`src/rtl/cp0_int_if.sv`:
```
// CPU-side bus between the pipeline and the CP0 interrupt block.
// The CPU drives writes, event strobes and device IRQs; CP0 returns read data and control.
interface cp0_int_if;
    logic        we;
    logic [4:0]  addr;
    logic [31:0] din;
    logic [31:0] pc;
    logic [5:0]  hw_int;
    logic        exl_set;
    logic        exl_clr;
    logic [31:0] dout;
    logic [31:0] epc_out;
    logic        int_req;

    modport master (
        output we, addr, din, pc, hw_int, exl_set, exl_clr,
        input  dout, epc_out, int_req
    );

    modport slave (
        input  we, addr, din, pc, hw_int, exl_set, exl_clr,
        output dout, epc_out, int_req
    );
endinterface

```
`src/rtl/cp0_int.sv`:
```
// Coprocessor-0 interrupt controller: SR/Cause/EPC/PRId registers, IRQ masking,
// interrupt entry (EPC capture, EXL set) and eret.
module cp0_int #(
    parameter logic [31:0] PRID    = 32'h0000_4D49,
    parameter int unsigned NUM_INT = 6
) (
    input logic       clk,
    input logic       rst,
    cp0_int_if.slave  bus
);
    localparam logic [4:0] AddrSr    = 5'd12;
    localparam logic [4:0] AddrCause = 5'd13;
    localparam logic [4:0] AddrEpc   = 5'd14;
    localparam logic [4:0] AddrPrid  = 5'd15;

    logic [NUM_INT-1:0] im_q, im_d;
    logic [NUM_INT-1:0] ip_q;
    logic               exl_q, exl_d;
    logic               ie_q, ie_d;
    logic [31:2]        epc_q, epc_d;

    logic [31:0] sr_val, cause_val, epc_val;

    // Priority: exl_set over exl_clr over mtc0, applied by ordering the overrides.
    always_comb begin
        im_d  = im_q;
        ie_d  = ie_q;
        exl_d = exl_q;
        epc_d = epc_q;
        if (bus.we && bus.addr == AddrSr) begin
            im_d  = bus.din[15:10];
            exl_d = bus.din[1];
            ie_d  = bus.din[0];
        end
        if (bus.we && bus.addr == AddrEpc) begin
            epc_d = bus.din[31:2];
        end
        if (bus.exl_clr) begin
            exl_d = 1'b0;
        end
        if (bus.exl_set) begin
            exl_d = 1'b1;
            epc_d = bus.pc[31:2];
        end
    end

    always_ff @(posedge clk or posedge rst) begin
        if (rst) begin
            im_q  <= '0;
            ip_q  <= '0;
            exl_q <= 1'b0;
            ie_q  <= 1'b0;
            epc_q <= '0;
        end else begin
            im_q  <= im_d;
            ip_q  <= bus.hw_int;
            exl_q <= exl_d;
            ie_q  <= ie_d;
            epc_q <= epc_d;
        end
    end

    // ExcCode is only ever written with zero, so it reads as constant zero.
    assign sr_val    = {16'h0, im_q, 8'h0, exl_q, ie_q};
    assign cause_val = {16'h0, ip_q, 10'h0};
    assign epc_val   = {epc_q, 2'b00};

    always_comb begin
        case (bus.addr)
            AddrSr:    bus.dout = sr_val;
            AddrCause: bus.dout = cause_val;
            AddrEpc:   bus.dout = epc_val;
            AddrPrid:  bus.dout = PRID;
            default:   bus.dout = 32'h0;
        endcase
    end

    assign bus.epc_out = epc_val;
    // Uses live hw_int so a device IRQ reaches the CPU with no register delay.
    assign bus.int_req = (|(bus.hw_int & im_q)) & ie_q & ~exl_q;
endmodule

```
`src/flat_wrapper.sv`:
```
// flat-port wrapper written by rule: the top's interface ports become plain ports
module cp0_int_flat 
#(
    parameter logic [31:0] PRID    = 32'h0000_4D49,
    parameter int unsigned NUM_INT = 6
)
  (clk, rst, bus_we, bus_addr, bus_din, bus_pc, bus_hw_int, bus_exl_set, bus_exl_clr, bus_dout, bus_epc_out, bus_int_req);
  cp0_int_if bus_i ();
  input logic clk;
  input logic rst;
  input wire logic [$bits(bus_i.we)-1:0] bus_we;
  input wire logic [$bits(bus_i.addr)-1:0] bus_addr;
  input wire logic [$bits(bus_i.din)-1:0] bus_din;
  input wire logic [$bits(bus_i.pc)-1:0] bus_pc;
  input wire logic [$bits(bus_i.hw_int)-1:0] bus_hw_int;
  input wire logic [$bits(bus_i.exl_set)-1:0] bus_exl_set;
  input wire logic [$bits(bus_i.exl_clr)-1:0] bus_exl_clr;
  output wire logic [$bits(bus_i.dout)-1:0] bus_dout;
  output wire logic [$bits(bus_i.epc_out)-1:0] bus_epc_out;
  output wire logic [$bits(bus_i.int_req)-1:0] bus_int_req;
  assign bus_i.we = bus_we;
  assign bus_i.addr = bus_addr;
  assign bus_i.din = bus_din;
  assign bus_i.pc = bus_pc;
  assign bus_i.hw_int = bus_hw_int;
  assign bus_i.exl_set = bus_exl_set;
  assign bus_i.exl_clr = bus_exl_clr;
  assign bus_dout = bus_i.dout;
  assign bus_epc_out = bus_i.epc_out;
  assign bus_int_req = bus_i.int_req;
  cp0_int #(.PRID(PRID), .NUM_INT(NUM_INT)) u_core (.clk(clk), .rst(rst), .bus(bus_i));
endmodule
```
`config.mk`:
```
export PLATFORM = asap7
export DESIGN_NAME = cp0_int_flat
export DESIGN_NICKNAME = d
export VERILOG_FILES = /design/src/rtl/cp0_int_if.sv /design/src/rtl/cp0_int.sv /design/src/flat_wrapper.sv
export SDC_FILE = /design/constraint.sdc
export NUM_CORES = 1
export LEC_CHECK = 0
export ABC_AREA = 1
export BUFFER_PORTS_ARGS = -buffer_cell BUFx2_ASAP7_75t_R
export CORE_MARGIN = 0.75
export CORE_UTILIZATION = 55
export CORNER = TC
export CTS_CLUSTER_SIZE = 25
export DETAILED_ROUTE_END_ITERATION = 7
export GPL_TIMING_DRIVEN = 0
export MAX_ROUTING_LAYER = M5
export PLACE_DENSITY_LB_ADDON = 0.12
export SETUP_SLACK_MARGIN = 5.0
export SLEW_MARGIN = 20
export SYNTH_ARGS = -nofsm -noshare
export SYNTH_HDL_FRONTEND = slang
export SYNTH_SLANG_ARGS = --single-unit
```
`constraint.sdc`:
```
# times in ps, capacitances in fF
create_clock -name clk -period 285 [get_ports clk]
set_clock_uncertainty 5 [all_clocks]
set_input_delay 28.5 -clock clk [delete_from_list [all_inputs] [get_ports clk]]
set_output_delay 28.5 -clock clk [all_outputs]
set_load 5 [all_outputs]
```
# Word-level counts from Yosys, hierarchy flattened
# Cells that the tools add are included.
# totals
ff_bits,44
latchBits,0
ramBits,0
mem_bits_ro,0
inputBits,80
output_inout_bits,65
word_cells,24
mem_count,0
# op_classes
n_addsub,0
n_mul,0
div,0
n_lt_le_gt_ge,0
eq_ne,4
shifts,0
n_mux,6
bitwise,4
n_reduce_logical,5
# op_table
cell,count
32-bit one-hot mux with 4 select lines,1
30-bit two-way mux,2
"5-bit by 4-bit == test with 1-bit output, second input constant",4
6-bit bitwise AND,1
6-bit OR reduction,1
1-bit two-way mux,3
3-bit nonzero test,1
1-bit bitwise AND,2
1-bit logical AND,2
2-bit nonzero test,1
1-bit inverter,1

# Logic depth before layout (Yosys ltp)
# Gate-level depths: netlist of run 1.
# depth
word_depth,5
mapped_depth,7
mapped_depth_nobuf,6

# Worst setup path after synthesis of run 1
# No wires, ideal clock.
# synth_timing
kind,in2reg
from,in bus_addr[1]
to,reg u_core.exl_q
setup_time_ps,23.1
t_arrival_ps,171.7
path_slack_ps,85.2
path_stages,7
n_path_buf,1
path_cell_list,NOR2x1 > INVx3 > NOR2x2 > NAND2x2 > BUFx6f > NAND2x1 > OAI21x1
# synth_between
elab_chain_len,3
# synth_rtl
item,line_no,rtl
start: declaration,flat_wrapper.sv:12,input wire logic [$bits(bus_i.addr)-1:0] bus_addr;
5-bit by 4-bit == test with 1-bit output,cp0_int.sv:30,if (bus.we && bus.addr == AddrSr) begin
1-bit logical AND,cp0_int.sv:30,
3-bit nonzero test (no line),--,
end signal: assignment,cp0_int.sv:57,exl_q <= exl_d;
end: declaration,cp0_int.sv:18,"logic exl_q, exl_d;"
# No other way between the ends.
# A chain may end at the register's enable or synchronous reset.

# Worst setup path after layout of run 1
# layout_timing
from,in bus_addr[1]
to,out bus_dout[12]
# layout_between
elab_chain_len,2
word_cells_on_any_way,5
# layout_rtl
item,line_no,rtl
5-bit by 4-bit == test with 1-bit output,cp0_int.sv:69,case (bus.addr)
32-bit one-hot mux with 4 select lines (*),cp0_int.sv:69,
end: declaration,flat_wrapper.sv:18,output wire logic [$bits(bus_i.dout)-1:0] bus_dout;
# Every way passes the cells marked *; elsewhere a longest branch is shown, timed or not.

==> summary.md, run 1 <==
| Metric | Value |
|---|---|
| Clk slew on worst S/H paths | `44 ps` |
| P per Cell Area | `~7400 nW/um2` |
| Most frequent cell after synthesis | `INVx1` |
| Final Net Count | `700` |
| Synth top area cells | `DFFASRHQNx1, NAND3x1, OAI21x1` |
| Worst slew margin | `66.1%` |
| Maximum VDD drop | `0.00322 V` |
| Share of cells above drive strength 1 | `44.9%` |
| Post-synthesis cell type count | `29` |
| Top Layer Used | `M5` |
| Root buf cell | `BUFx2` |
| Cells after synthesis | `367` |
| Final setup viols | `0` |
| Clock Tree Buf Depth | `2` |
| Worst Slack Setup Final | `approximately 21 ps` |
| RSZ-0062 raised after global routing | `no` |
| Fmax achieved | `around 3.8 GHz` |
| CP arrival | `230 ps` |
| Max_cap viols | `0` |
| Iteration-0 DRC Markers | `43` |
| Post-synth top flop | `DFFASRHQNx1` |
| Wl on M2 | `407 um` |
| Average size of a mapped cell | `0.129 um2` |
| Synthesis-stage register bit count | `44` |
| H-tree levels | `2` |
| Core footprint | `roughly 85 um2` |
| Cells after DPL | `619` |
| Clk Latency, worst-skew pair | `56 ps` |
| Worst setup EP type | `primary output` |
| Total number of vias | `between 4000 and 5000` |
| Clock sinks | `44` |
| Tot Pwr | `between 0.4 and 0.5 mW` |
| R2R Setup Slk | `140 ps` |
| DRC Markers | `0` |
| Seq/Total Area, Yosys | `35.2%` |
| DP HPWL | `866 um` |
| CP max FO | `7` |
| Place WS | `approximately 29 ps` |
| Hold Path Class | `in -> reg` |
| Crit Path Class | `in -> out` |
| Num CTS Buffers | `5` |
| Via/cell ratio | `about 6` |
| Worst Max-Slew Pin Slew | `109 ps` |
| TritonCTS clock tree | `done` |
| Final WL | `roughly 1.2 mm` |
| Leak | `roughly 50 nW` |
| M3 WL post-DR | `a little under 600 um` |
| Ports | `145` |
| Largest area contributor in the netlist | `DFFASRHQNx1` |
| Status | `complete, no violations` |
| Die X | `10.8 um` |
| Warnings, synthesis | `1` |
| WL/cell | `1.71 um` |
| Final period utilization | `92.6%` |
| # resized after CTS | `0` |
| First-pass GRT wire length | `between 1.5 and 2 mm` |
| Die H | `between 10 and 15 um` |
| Mapped cell area | `47.4 um2` |
| Crit path launch type | `primary input` |
| Core Rows | `34` |
| Largest net degree at the start of global routing | `24` |
| Vias in the first global route | `4221` |
| Setup TNS | `0 ps` |
| Initial Util | `55.9%` |
| Post-synth ARST share | `100%` |
| Post-layout min period | `264 ps` |
| Final RePlAce weighted congestion | `0.618` |
| Final Non-Filler Cells | `689` |
| Max Transition Viols Final | `0` |
| Worst Path Required | `around 250 ps` |
| Post-route ant nets | `0` |
| Final hold vios | `0` |
| P&R area growth vs syn | `41.8%` |
| Diodes inserted | `0` |
| Total gr overflow | `0` |
| Commonest cells post-synth | `INVx1, NAND2x1, DFFASRHQNx1` |
| DRT Pass-1 Iters | `6` |
| Die ar. | `116 um2` |
| M4 wire len | `120 um` |
| Gr usage total | `16.7%` |
| Post-synth top area share | `35.2%` |
| PortBufs | `139` |
-- report_power, final --
group	switching [mW]	internal (mW)
combinational	0.122	0.0813
sequential	0.00697	0.165
clock	0.0606	0.0589
-- cell families (layout without fill, tap and decap cells) --
logic type / count (synthesis) / after routing / synth area share (%)
AO/OA/AOI/OAI: 80 / 80 / 18.2
buffers and inverters: 83 / 293 / 10.3
AND/OR/NAND/NOR: 158 / 158 / 36.1
flip-flops: 44 / 44 / 35.2
other: 2 / 46 / 0.185
-- layer usage --
| metal | vias up | track usage (%) |
|---|---|---|
| M7 | - | - |
| M6 | 0 | - |
| M5 | 0 | 3.56 |
| M4 | 81 | 3.03 |
| M3 | 301 | 28.2 |
| M2 | 2237 | 27.5 |
| M1 | 1631 | - |
-- stage by stage --
step                hold WS (ps)  utilization (%)  instance area (um2)
floorplan                   13.1                -                 49.3
global placement            30.2             72.4                 61.4
detailed placement          30.2             72.8                 61.7
CTS                         5.98             79.2                 67.2
global route                6.43             79.2                 67.2
finish                      5.83             79.2                 67.2
-- final timing paths --
kind / cells past startpoint / from / end
max in group asynchronous: 5 / rst / u_core.epc_q[4]
hold / removal: 4 / bus_we / u_core.im_q[4]
min in group asynchronous: 4 / rst / u_core.ip_q[0]
setup / recovery: 8 / bus_addr[1] / bus_dout[12]
setup reg to reg: 4 / u_core.exl_q / u_core.exl_q
hold reg to reg: 3 / u_core.im_q[2] / u_core.im_q[2]
-- critical path, cell delays in order --
cell and delay (ps):
BUFx2 16, INVx1 10, NOR2x1 32, INVx2 25
NOR2x1 40, NAND2x1 23, NAND3x1 20, BUFx2 30
-- registers in the layout (all words and copies together), names as in the netlist --
signal        cells
u_core.exl_q      1
u_core.im_q       6
u_core.ie_q       1
u_core.epc_q     30
u_core.ip_q       6
-- layout by cell type (no fill, tap or decap), drive strengths merged --
cell type,n
OA21,1
NAND3,38
OR2,1
NOR3,1
AO21,33
OR4,4
AOI211,2
AND3,24
TIEHI,44
OA31,1
TIELO,2
NAND2,49
AOI21,3
BUF,236
AO22,3
OAI21,37
INV,57
AND2,31
DFFASRHQN,44
NOR2,10
-- final cells by class --
class                   count  area (um2)
tie cells                  46        2.01
repair buffers            202        14.9
plain buffers              26        2.32
fillers                   457        17.6
well taps                  68        1.98
clock buffers               8       0.948
inverters                  57        2.60
flip-flops and latches     44        16.7
multi-input cells         238        25.7
-- repair_timing --
item	in CTS	in global routing
setup buffers	0	0
endpoints found under the setup margin	0	0
hold buffers	62	0
hold endpoints to repair	65	0
No activity file was read; power rests on OpenSTA's default activity.
==> run 2: changes to the inputs <==
Settings changed: CORE_UTILIZATION 55 to 52, CTS_BUF_LIST set to BUFx4_ASAP7_75t_R BUFx8_ASAP7_75t_R.
Clock period 285 ps to 256 ps, I/O delays scaled along.
==> run 2 against run 1 <==
Core utilization decreased by 3.6 points. Critical path depth decreased by 4. Via count decreased by 1.8%. Flip-flop and latch count unchanged. Routed wire length decreased by 0.68%. Clock power increased by 6%. Sequential share of layout area decreased by 0.27 points. Sequential power increased by 13%. Critical path type is now reg -> out. Non-clock buffer count increased by 4. Register-to-register slack got worse by 28 ps.
==> summary.md, run 2 (synthesis results as in run 1) <==
| Metric | Value |
|---|---|
| Die H | `11.0 um (+2.4%)` |
| Max reg flops | `30 (unchanged)` |
| Slowest CP cell | `DFFASRHQNx1` |
| RSZ-0062 raised after global routing | `yes` |
| Clock sinks | `44 (unchanged)` |
| P&R area growth vs syn | `43.3%` |
| Final period utilization | `96.0%` |
| Clk slew on worst S/H paths | `25 ps (-19 ps)` |
| Total number of vias | `4174 (-1.8%)` |
| DP HPWL | `873 um (+0.91%)` |
| Core Rows | `35 (+2.9%)` |
| Final Net Count | `704 (+0.57%)` |
| Fmax achieved | `4.07 GHz` |
| Placed cell areas | `62.0 um2 (+0.57%)` |
| Root buf cell | `BUFx4` |
| Clock Tree Buf Depth | `2 (unchanged)` |
| Final setup viols | `0 (unchanged)` |
| CP max stage delay | `59 ps (+18 ps)` |
| CP cell instances | `INVx1, AO22x1, OA31x2, BUFx3` |
| Initial Util | `52.7% (-3.1 points)` |
| Top delay family on crit path | `flip-flops` |
| Die ar. | `122 um2 (+5.0%)` |
| Diodes inserted | `0 (unchanged)` |
| Hold_sp | `bus_din[29]` |
| CP max FO | `3 (-4)` |
| Commonest non-fill, non-tap cell in the layout | `BUFx2` |
| Max Transition Viols Final | `0 (unchanged)` |
| Status | `complete, no violations` |
| H-tree levels | `2 (unchanged)` |
| R2R Path Start | `u_core.exl_q` |
| P per Cell Area | `8140 nW/um2 (+10%)` |
| Die X | `11.0 um (+2.4%)` |
| Final hold vios | `0 (unchanged)` |
| Post-layout min period | `around 250 ps` |
| TritonCTS clock tree | `done` |
| DRC Markers | `0 (unchanged)` |
| Via/cell ratio | `6.01 (-2.6%)` |
| Cells after DPL | `622 (+0.48%)` |
| Share of cells above drive strength 1 | `46.4% (+1.5 points)` |
| Worst Max-Slew Pin Slew | `70.9 ps (-37.7 ps)` |
| Most frequent cells in the layout | `BUFx2, INVx1, NAND2x1` |
| First-pass GRT wire length | `1.92 mm (+2.1%)` |
| Num CTS Buffers | `5 (unchanged)` |
| Maximum VDD drop | `0.00288 V (-11%)` |
| Largest net degree at the start of global routing | `24 (unchanged)` |
| Setup TNS | `0 ps (unchanged)` |
| Worst slew margin | `77.9% (+12 points)` |
| Iteration-0 DRC Markers | `74 (+72%)` |
| Final WL | `1.17 mm (-0.68%)` |
| Critical path origin | `u_core.im_q[3]` |
| Worst Path Required | `225 ps (-26 ps)` |
| Core footprint | `89.8 um2 (+6.0%)` |
| WL/cell | `1.69 um (-1.5%)` |
| Hold Path Class | `in -> reg` |
| Clk Latency, worst-skew pair | `56 ps (about the same)` |
| Leak | `50.8 nW (+2.2%)` |
| Gr usage total | `15.8% (-0.96 points)` |
| Biggest regs | `u_core.epc_q (30), u_core.im_q (6), u_core.ip_q (6)` |
| PortBufs | `139 (unchanged)` |
| Max_cap viols | `0 (unchanged)` |
| Hold Slack | `0.628 ps (-5.21 ps)` |
| Crit path buf inv count | `2 (-2)` |
| Crit Path Class | `reg -> out` |
| DRT Pass-1 Iters | `4 (-2)` |
| Post-route ant nets | `0 (unchanged)` |
| Tot Pwr | `0.553 mW (+11%)` |
| Crit path launch type | `flip-flop` |
| Largest Register | `u_core.epc_q` |
| Ports | `145 (unchanged)` |
| CP arrival | `215 ps (-15 ps)` |
| Worst setup EP type | `primary output` |
| Final RePlAce weighted congestion | `0.594 (-3.8%)` |
| FILL cells | `468 (+2.4%)` |
| Final Non-Filler Cells | `695 (+0.87%)` |
| Total gr overflow | `0 (unchanged)` |
| Final Instance Area | `67.9 um2 (+1.1%)` |
| Vias in the first global route | `4195 (-0.62%)` |
-- run 2: cell count changes in the layout (fill, tap and decap cells not counted) --
cell / change
BUFx10: -2
BUFx12: +1
BUFx12f: -1
BUFx16f: +1
BUFx2: -8
BUFx3: +6
BUFx4: +7
INVx1: -6
INVx2: +6
NOR2x1: -1
NOR2x2: +1
-- run 2: worst register-to-register path: stages (launching register included) --
cell and delay (ps):
DFFASRHQNx1 67, NOR2x1 18, NAND2x1 12, OAI21x1 9, BUFx2 20
-- run 2: stage by stage --
step                      worst slack [ps]  utilization [%]
after floorplan                       59.1                -
after global placement                4.85             68.4
after detailed placement              5.50             69.1
after CTS                             4.99             75.1
after global routing                  2.99             75.6
final                                 10.3             75.6
-- run 2: metal layers --
| metal | vias up | share of wire, % | wire length [um] | global-route usage, % |
|---|---|---|---|---|
| M7 | - | 0 | 0 | - |
| M2 | 2176 | 36 | 425 | 27.1 |
| M1 | 1639 | - | - | - |
| M6 | 0 | 0 | 0 | - |
| M5 | 0 | 5.4 | 63 | 4.03 |
| M3 | 284 | 49 | 575 | 25.1 |
| M4 | 75 | 9.3 | 109 | 2.89 |
-- run 2: timing repair --
action,4_1_cts,5_1_grt
setup endpoints to repair,4,2
hold buffers,61,0
setup buffers,0,4
endpoints found under the hold margin,68,0
gates resized for setup,4,5
-- run 2: area by class of cell --
| type | instances | area (um2) | area share [%] |
|---|---|---|---|
| inverter | 57 | 2.68 | 3.95 |
| timing repair buffer | 206 | 15.5 | 22.8 |
| tie | 46 | 2.01 | 2.96 |
| sequential | 44 | 16.7 | 24.6 |
| clock buffer | 8 | 0.889 | 1.31 |
| multi-input combinational | 238 | 25.8 | 37.9 |
| tap | 70 | 2.04 | 3.01 |
| buffer | 26 | 2.32 | 3.41 |
-- run 2: final timing paths --
path	endpoint	slack, ps	cells past startpoint
setup / recovery	bus_int_req	10	4
hold / removal	u_core.epc_q[29]	0.6	4
setup reg to reg	u_core.exl_q	112	4
hold reg to reg	u_core.im_q[4]	69	3
max in group asynchronous	u_core.epc_q[6]	170	6
min in group asynchronous	u_core.ie_q	15	5
-- run 2: where the power goes --
part / leakage [nW] / switching (mW) / internal, mW
registers: 7.50 / 0.00855 / 0.185
clock network: 1.07 / 0.0645 / 0.0622
logic: 42.2 / 0.137 / 0.0952
==> run 3: changes to the inputs <==
Settings changed: PLACE_DENSITY_LB_ADDON 0.12 to 0.3.
==> run 3 against run 2 <==
Clock power fell by 8%. Global-route usage shrank 0.20 points. First-iteration DRC count is 11% lower. Hold slack better by 7.1 ps. Combinational power grew 2%. Via count grew 1.4%. Register-to-register slack improved by 2 ps. Clock-buffer cell count is 2 lower. Core utilization up 0.32 points. Flip-flop and latch count did not move. Setup slack gained 1.7 ps. Final cell count rose by 0.58%.
==> summary.md, run 3 (synthesis results as in run 1) <==
| Metric | Value |
|---|---|
| Status | `complete, no violations` |
| DRC Markers | `0 (unchanged)` |
| Multi-input logic area | `25.8 um2 (unchanged)` |
| First-pass GRT wire length | `1.90 mm (-0.68%)` |
| Leak | `51.2 nW (+0.79%)` |
| Gr usage total | `15.6% (-0.20 points)` |
| Final hold vios | `0 (unchanged)` |
| Largest Register | `u_core.epc_q` |
| Share of cells above drive strength 1 | `46.9% (+0.50 points)` |
| Max Transition Viols Final | `0 (unchanged)` |
| Hold Path Class | `in -> reg` |
| Max reg flops | `30 (unchanged)` |
| Post-route ant nets | `0 (unchanged)` |
| Via/cell ratio | `6.06 (+0.83%)` |
| CP arrival | `213 ps (-2 ps)` |
| Core footprint | `89.8 um2 (unchanged)` |
| CP max FO | `3 (unchanged)` |
| Tot Pwr | `0.547 mW (-1.0%)` |
| Fmax achieved | `4.10 GHz (+0.69%)` |
| Worst Slack Setup Final | `12.0 ps (+1.68 ps)` |
| Worst Path Required | `225 ps (about the same)` |
| CP cell instances | `INVx2, AO22x1, OA31x2, BUFx3` |
| DP HPWL | `861 um (-1.4%)` |
| CP max stage delay | `63 ps (+5 ps)` |
| Final period utilization | `95.3% (-0.66 points)` |
| WL/cell | `1.67 um (-0.83%)` |
| Initial Util | `52.7% (unchanged)` |
| Clk slew on worst S/H paths | `26 ps (about the same)` |
| Total gr overflow | `0 (unchanged)` |
| Final setup viols | `0 (unchanged)` |
| Die X | `11.0 um (unchanged)` |
| Setup TNS | `0 ps (unchanged)` |
| Clock Tree Buf Depth | `2 (unchanged)` |
| PortBufs | `139 (unchanged)` |
| Post-layout min period | `244 ps (-1.68 ps)` |
| Final WL | `1.17 mm (-0.26%)` |
| Final RePlAce weighted congestion | `0.607 (+2.3%)` |
| DRT Pass-1 Iters | `4 (unchanged)` |
| Hold Slack | `7.77 ps (+7.14 ps)` |
| Diodes inserted | `0 (unchanged)` |
| Clock sinks | `44 (unchanged)` |
| Num CTS Buffers | `5 (unchanged)` |
| Biggest regs | `u_core.epc_q (30), u_core.im_q (6), u_core.ip_q (6)` |
| Vias in the first global route | `4282 (+2.1%)` |
| Crit path launch type | `flip-flop` |
| Ports | `145 (unchanged)` |
| Worst Max-Slew Pin Slew | `69.6 ps (-1.22 ps)` |
| Commonest non-fill, non-tap cell in the layout | `BUFx2` |
| TritonCTS clock tree | `done` |
| Core Rows | `35 (unchanged)` |
| P per Cell Area | `8020 nW/um2 (-1.5%)` |
| Root buf cell | `BUFx4` |
| Max_cap viols | `0 (unchanged)` |
| Die ar. | `122 um2 (unchanged)` |
| Reg area | `16.7 um2 (unchanged)` |
| Place WS | `6.61 ps (+1.10 ps)` |
| Slowest CP cell | `DFFASRHQNx1` |
| Die H | `11.0 um (unchanged)` |
| H-tree levels | `2 (unchanged)` |
| Clk Latency, worst-skew pair | `56 ps (about the same)` |
| Largest net degree at the start of global routing | `25 (+4.2%)` |
| Maximum VDD drop | `0.00324 V (+13%)` |
| Core Util, Final | `75.9% (+0.32 points)` |
| Total number of vias | `4233 (+1.4%)` |
| Worst slew margin | `78.2% (+0.38 points)` |
| Iteration-0 DRC Markers | `66 (-11%)` |
| Worst setup EP type | `primary output` |
| Final Net Count | `708 (+0.57%)` |
| Crit Path Class | `reg -> out` |
| P&R area growth vs syn | `44.0%` |
| Most frequent cells in the layout | `BUFx2, NAND2x1, INVx1` |
| RSZ-0062 raised after global routing | `no` |
| FILL cells | `478 (+2.1%)` |
## run 3: cell count changes in the layout (fill, tap and decap cells not counted)
cell / previous run / this run
BUFx4: 10 / 8
INVx2: 8 / 11
BUFx3: 9 / 12
INVx1: 47 / 46
BUFx2: 214 / 215
BUFx12: 1 / 0
BUFx12f: 0 / 1
## run 3: per-stage QoR
step / std cells / area [um2]
finish: 699 / 68.2
CTS: 691 / 67.4
detailed placement: 622 / 62.1
global placement: 620 / 61.5
floorplan: 411 / 49.3
global route: 699 / 68.2
## run 3: final cells by class
cell class | instances | area share [%]
Tap cell | 70 | 2.99
Tie cell | 46 | 2.95
Buffer | 26 | 3.40
Clock buffer | 6 | 1.00
Timing Repair Buffer | 210 | 23.3
Inverter | 57 | 3.96
Multi-Input combinational cell | 238 | 37.8
Clock inverter | 2 | 0.171
Sequential cell | 44 | 24.5
## run 3: critical path, delay by kind of cell (launching register included)
family          cells  cell delay (ps)
buf+inv             2               39
flops               1               63
compound gates      2               54
## run 3: final timing paths
check | from | end | slack, ps | depth (start not counted)
min | bus_we | u_core.im_q[4] | 8 | 4
max reg2reg | u_core.exl_q | u_core.exl_q | 114 | 4
min reg2reg | u_core.im_q[3] | u_core.im_q[3] | 70 | 3
max in group asynchronous | rst | u_core.epc_q[29] | 182 | 6
min in group asynchronous | rst | u_core.ie_q | 12 | 5
max | u_core.im_q[2] | bus_int_req | 12 | 4
## run 3: metal layers
metal | vias up | routed length [um] | part of all wire [%] | track usage, %
M1 | 1647 | - | - | -
M2 | 2200 | 402 | 34 | 25.8
M3 | 296 | 592 | 51 | 25.3
M4 | 90 | 99 | 8.5 | 2.53
M5 | 0 | 76 | 6.5 | 4.68
M6 | 0 | 0 | 0 | -
M7 | - | 0 | 0 | -
## run 3: repair_timing
| item | in CTS | in global routing |
|---|---|---|
| gates cloned | 0 | 0 |
| setup endpoints to repair | 3 | 2 |
| hold endpoints to repair | 67 | 1 |
| hold buffers | 61 | 1 |
| resized for setup | 3 | 7 |
| setup buffers | 0 | 7 |
## run 3: power by group
group | internal, mW | switching (mW)
logic | 0.0986 | 0.138
registers | 0.185 | 0.00882
clock network | 0.0505 | 0.0662
